`config.mk`:
```
export PLATFORM = asap7
export DESIGN_NAME = skew_delay_array
export DESIGN_NICKNAME = d
export VERILOG_FILES = /design/src/rtl/skew_delay_pkg.sv /design/src/rtl/skew_delay_line.sv /design/src/rtl/skew_delay_array.sv
export SDC_FILE = /design/constraint.sdc
export NUM_CORES = 1
export LEC_CHECK = 0
export ABC_AREA = 0
export ABC_CLOCK_PERIOD_IN_PS = 230
export BUFFER_PORTS_ARGS = -buffer_cell BUFx2_ASAP7_75t_R
export CORE_ASPECT_RATIO = 1.75
export CORE_MARGIN = 1
export CORE_UTILIZATION = 50
export CORNER = WC
export DETAILED_ROUTE_END_ITERATION = 8
export PLACE_DENSITY_LB_ADDON = 0.15
export SETUP_SLACK_MARGIN = 2.0
export SYNTH_ARGS = -nofsm -noshare
export SYNTH_HDL_FRONTEND = slang
export SYNTH_SLANG_ARGS = --single-unit
```
`constraint.sdc`:
```
# times in ps, capacitances in fF
create_clock -name clk -period 230 [get_ports clk]
set_input_delay 69 -clock clk [delete_from_list [all_inputs] [get_ports clk]]
set_output_delay 69 -clock clk [all_outputs]
set_load 5 [all_outputs]
```
`src/rtl/skew_delay_pkg.sv`:
```
// skew_delay_pkg: shared defaults and delay arithmetic for the skew delay array
package skew_delay_pkg;

    localparam int DEF_WIDTH = 8;
    localparam int DEF_NCH   = 4;
    localparam int DEF_STEP  = 1;

    // Delay in okay=1 cycles applied to channel c.
    function automatic int chan_delay(input int c, input int nch, input int step, input int reverse);
        return ((reverse != 0) ? (nch - 1 - c) : c) * step;
    endfunction

    // Deepest channel in the array, (NCH-1)*STEP.
    function automatic int max_depth(input int nch, input int step);
        return (nch - 1) * step;
    endfunction

endpackage

```
`src/rtl/skew_delay_line.sv`:
```
// skew_delay_line: one channel of DEPTH stages carrying {valid, data}; DEPTH=0 is a wire
module skew_delay_line #(
    parameter int WIDTH = 8,
    parameter int DEPTH = 1
) (
    input  logic             clk,
    input  logic             rst_n,
    input  logic             okay,
    input  logic             clear,
    input  logic             in_valid,
    input  logic [WIDTH-1:0] x,
    output logic             out_valid,
    output logic [WIDTH-1:0] y,
    output logic             busy
);

    localparam int SW = WIDTH + 1;

    generate
        if (DEPTH == 0) begin : g_pass
            logic unused_ctl;
            assign unused_ctl = ^{clk, rst_n, okay};
            assign y          = x;
            assign out_valid  = in_valid & ~clear;
            assign busy       = 1'b0;
        end else begin : g_shift
            logic [DEPTH*SW-1:0] sr_q, sr_d;
            // Newest word enters the low stage; clear wins over okay, okay=0 holds everything.
            always_comb begin
                sr_d = clear ? '0 : okay ? ((sr_q << SW) | (DEPTH*SW)'({in_valid, x})) : sr_q;
            end
            // Stage register, flushed asynchronously by reset.
            always_ff @(posedge clk or negedge rst_n) begin
                if (!rst_n) sr_q <= '0;
                else        sr_q <= sr_d;
            end
            // Busy while any stage still carries a valid word.
            always_comb begin
                busy = 1'b0;
                for (int i = 0; i < DEPTH; i++) busy = busy | sr_q[i*SW+WIDTH];
            end
            assign {out_valid, y} = sr_q[DEPTH*SW-1 -: SW];
        end
    endgenerate

endmodule

```
`src/rtl/skew_delay_array.sv`:
```
// skew_delay_array: per-channel staggered delay lines; SKEW_DELAY_ZERO_GATE_EN zeroes invalid output lanes
module skew_delay_array
    import skew_delay_pkg::*;
#(
    parameter int WIDTH   = DEF_WIDTH,
    parameter int NCH     = DEF_NCH,
    parameter int STEP    = DEF_STEP,
    parameter int REVERSE = 0
) (
    input  logic                 clk,
    input  logic                 rst_n,
    input  logic                 okay,
    input  logic                 clear,
    input  logic [NCH-1:0]       in_valid,
    input  logic [NCH*WIDTH-1:0] x,
    output logic [NCH-1:0]       out_valid,
    output logic [NCH*WIDTH-1:0] y,
    output logic                 busy
);

    localparam int MAX_DEPTH = max_depth(NCH, STEP);

    logic [NCH-1:0] line_busy;

    for (genvar c = 0; c < NCH; c++) begin : g_ch
        localparam int D = chan_delay(c, NCH, STEP, REVERSE);
        logic [WIDTH-1:0] y_raw;
        skew_delay_line #(.WIDTH(WIDTH), .DEPTH(D)) u_line (
            .clk       (clk),
            .rst_n     (rst_n),
            .okay      (okay),
            .clear     (clear),
            .in_valid  (in_valid[c]),
            .x         (x[c*WIDTH +: WIDTH]),
            .out_valid (out_valid[c]),
            .y         (y_raw),
            .busy      (line_busy[c])
        );
`ifdef SKEW_DELAY_ZERO_GATE_EN
        assign y[c*WIDTH +: WIDTH] = out_valid[c] ? y_raw : '0;
`else
        assign y[c*WIDTH +: WIDTH] = y_raw;
`endif
    end

    assign busy = (MAX_DEPTH > 0) && (|line_busy);

endmodule

```
==> impl_metrics.tcl <==
set metrics [dict create \
    area_delta_synth_final_pct 25.2 \
    largest_register "g_ch.u_line.g_shift.sr_q" \
    synth_top_cell_area_share 0.466 \
    setup_repair_after_global_routing_missed_its_margin "yes" \
    routedWlPerCell_microns 1.29 \
    detail_route.drc_violations 0 \
    timing_hold_violations_final 0 \
    place_congestion 0.512 \
    timing.max_slew.rel_slack 0.699 \
    final.setup.tns_ps -2334 \
    stdcell_count 507 \
    final_area_sq_um 55.0 \
    final_min_period_over_clock_period 1.63 \
    post-synth-top-count-cell "DFFASRHQNx1_ASAP7_75t_R" \
    power_density_mw_per_mm2 6970 \
    fp.dieW_microns 9.08 \
    synth_top_cells_by_count "DFFASRHQNx1_ASAP7_75t_R (54), INVx1_ASAP7_75t_R (36), BUFx2_ASAP7_75t_R (33)" \
    cts_tree "built" \
    initial_utilization 0.515 \
    first_iter_violations 37 \
    worstSetupStartpoint "g_ch[1].u_line.g_shift.sr_q[8]" \
    vias 2572 \
    insertedDiodeCount 0 \
    layout.core_utilization 0.644 \
    period_needed_ps 375 \
    run_status "complete, but fails checks" \
    critical_path.endpoint_type "output port" \
    synthDominantAreaCellType "DFFASRHQNx1_ASAP7_75t_R" \
    slew_violations 0 \
    timing.final.ws_setup_ps -145 \
    netlist-cell-type-count 15 \
    postRouteAntennaNets 0 \
    rr_startpoint "g_ch[1].u_line.g_shift.sr_q[7]" \
    grt_start_max_net_pins 29 \
    tritoncts.num_buffers 5 \
    fmax_mhz 2670 \
    avgSynthCellArea_sq_um 0.145 \
    postSynth.asyncResetShare 1.00 \
    critPathMaxFanout 2 \
    yosysWarnings 1 \
    post_synth_inst_count 302 \
    fp.dieArea_sq_um 131 \
    setup_viol 31 \
    final_layout_size_suffix_gt1_frac 0.621 \
    die_h_microns 14.4 \
    yosys-top-cells-area "DFFASRHQNx1_ASAP7_75t_R (47%), BUFx6f_ASAP7_75t_R (9.0%), OA211x2_ASAP7_75t_R (7.2%)" \
    critical_path_class "register to output port" \
    globalRoute.totalOverflow 0 \
    irDropWorstVdd_uv 2470 \
    worst_skew_pair.late_latency_ps 84 \
    finish.net_count 457 \
    clkSinkCount 54 \
    cts-root-buf "BUFx4_ASAP7_75t_R" \
    grt_pass1_vias 2528 \
    post-place-cells 465 \
    failing_checks "negative setup slack" \
    placed_area_sq_um 50.7 \
    required_ps 161 \
    number_of_buffers_between_clock_root_and_the_deepest_sink 2 \
    cts.clk_slew.worst_paths_ps 40 \
    dr.pass1.iters 2 \
    synth.ff_latch_count 54 \
    report.power.total_mw 0.383 \
    tightestPinTransition_ps 96.2 \
    critPathArrivalTime_ps 306 \
    worst_skew_ps 4.53 \
    syn_area_sq_um 43.9 \
    routed_wirelength_microns 655 \
    buffer_ports.inserted 60 \
    largest_register_ffs 54 \
    grt_first_pass_wirelength_mm 1.12 \
    most_common_flop_cell_mapped_by_yosys "DFFASRHQNx1_ASAP7_75t_R" \
    number_of_h_tree_branching_levels 2 \
    seq_area_frac_synth 0.466 \
    grt_util_all_layers 0.0680 \
    cap_viol_max_count 0 \
    design.core.area_sq_um 85.3 \
    largest_registers_ranked_by_flip_flop_count "g_ch.u_line.g_shift.sr_q: 54 flops" \
    pin_count 77 \
    hold_path_class "primary input to async pin" \
    total_leakage_power_nw 602 \
    cp-start-kind "register" \
    route.detailed.vias_per_inst 5.07 \
    rows 45 \
    dp_hpwl_microns 490 \
]
cells by family (layout without fill, tap and decap cells):
kind of cell | Yosys count | count (layout) | synth area share
flops | 54 | 54 | 0.466
simple gates | 84 | 84 | 0.168
buf+inv | 109 | 171 | 0.230
compound gates | 54 | 54 | 0.134
other cells | 1 | 54 | 0.000996
stage by stage:
stage	setup WS (ps)	hold slack (ps)
3_5_place_dp	-53.9	85.2
6_report	-145	6.75
4_1_cts	-149	6.71
2_1_floorplan	-44.9	40.8
5_1_grt	-156	5.47
3_3_place_gp	-52.0	84.9
what timing repair did:
item / 4_1_cts / 5_1_grt
hold buffers: 1 / 0
endpoints found under the hold margin: 15 / 0
setup buffers: 22 / 14
pin swaps: 1 / 5
gates resized for setup: 43 / 14
setup endpoints to repair: 30 / 30
area by class of cell:
| type | instances | area [sq um] |
|---|---|---|
| Inverter | 37 | 1.68 |
| Timing Repair Buffer | 127 | 11.4 |
| Sequential cell | 54 | 20.5 |
| Tap cell | 90 | 2.62 |
| Tie cell | 54 | 2.36 |
| Fill cell | 528 | 30.3 |
| Multi-Input combinational cell | 138 | 15.8 |
| Clock buffer | 7 | 0.656 |
critical path, cell delays in order (launching register included):
cell                     delay [ps]
DFFASRHQNx1_ASAP7_75t_R          94
INVx1_ASAP7_75t_R                20
OR5x1_ASAP7_75t_R                69
BUFx3_ASAP7_75t_R                39
layer usage:
| metal | track usage | routed length (microns) |
|---|---|---|
| M2 | 0.140 | 234 |
| M3 | 0.133 | 319 |
| M4 | 0.0274 | 60 |
| M5 | 0.0351 | 41 |
| M6 | 0 | 0 |
| M7 | 0 | 0 |
power breakdown:
group | total [mW] | switching, mW | internal, mW | leakage (nW)
registers | 0.167 | 0.00959 | 0.157 | 110
clock network | 0.0990 | 0.0614 | 0.0375 | 10.1
logic | 0.117 | 0.0574 | 0.0593 | 482
total | 0.383 | 0.128 | 0.254 | 602
final timing paths:
check	end	slack [ps]	depth (start not counted)
setup / recovery	busy	-145	3
hold / removal	g_ch[3].u_line.g_shift.sr_q[25]	7	2
hold reg to reg	g_ch[2].u_line.g_shift.sr_q[3]	130	2
setup reg to reg	g_ch[1].u_line.g_shift.sr_q[7]	-6	4
min in group clk	g_ch[2].u_line.g_shift.sr_q[0]	39	3
max in group asynchronous	g_ch[3].u_line.g_shift.sr_q[7]	132	3
cell usage in the layout (no fill, tap or decap), types with 4 or more instances in the layout:
cell type                 n
OA21x2_ASAP7_75t_R       27
DFFASRHQNx1_ASAP7_75t_R  54
NOR2x2_ASAP7_75t_R       18
INVx1_ASAP7_75t_R        36
AND2x2_ASAP7_75t_R       27
TIEHIx1_ASAP7_75t_R      54
BUFx4_ASAP7_75t_R         5
NOR2x1_ASAP7_75t_R        9
OA211x2_ASAP7_75t_R      27
NAND2x2_ASAP7_75t_R      24
NAND2x1_ASAP7_75t_R       4
BUFx6f_ASAP7_75t_R       20
BUFx2_ASAP7_75t_R        65
BUFx3_ASAP7_75t_R        43
Note: power is estimated with default switching activity, not from simulation.
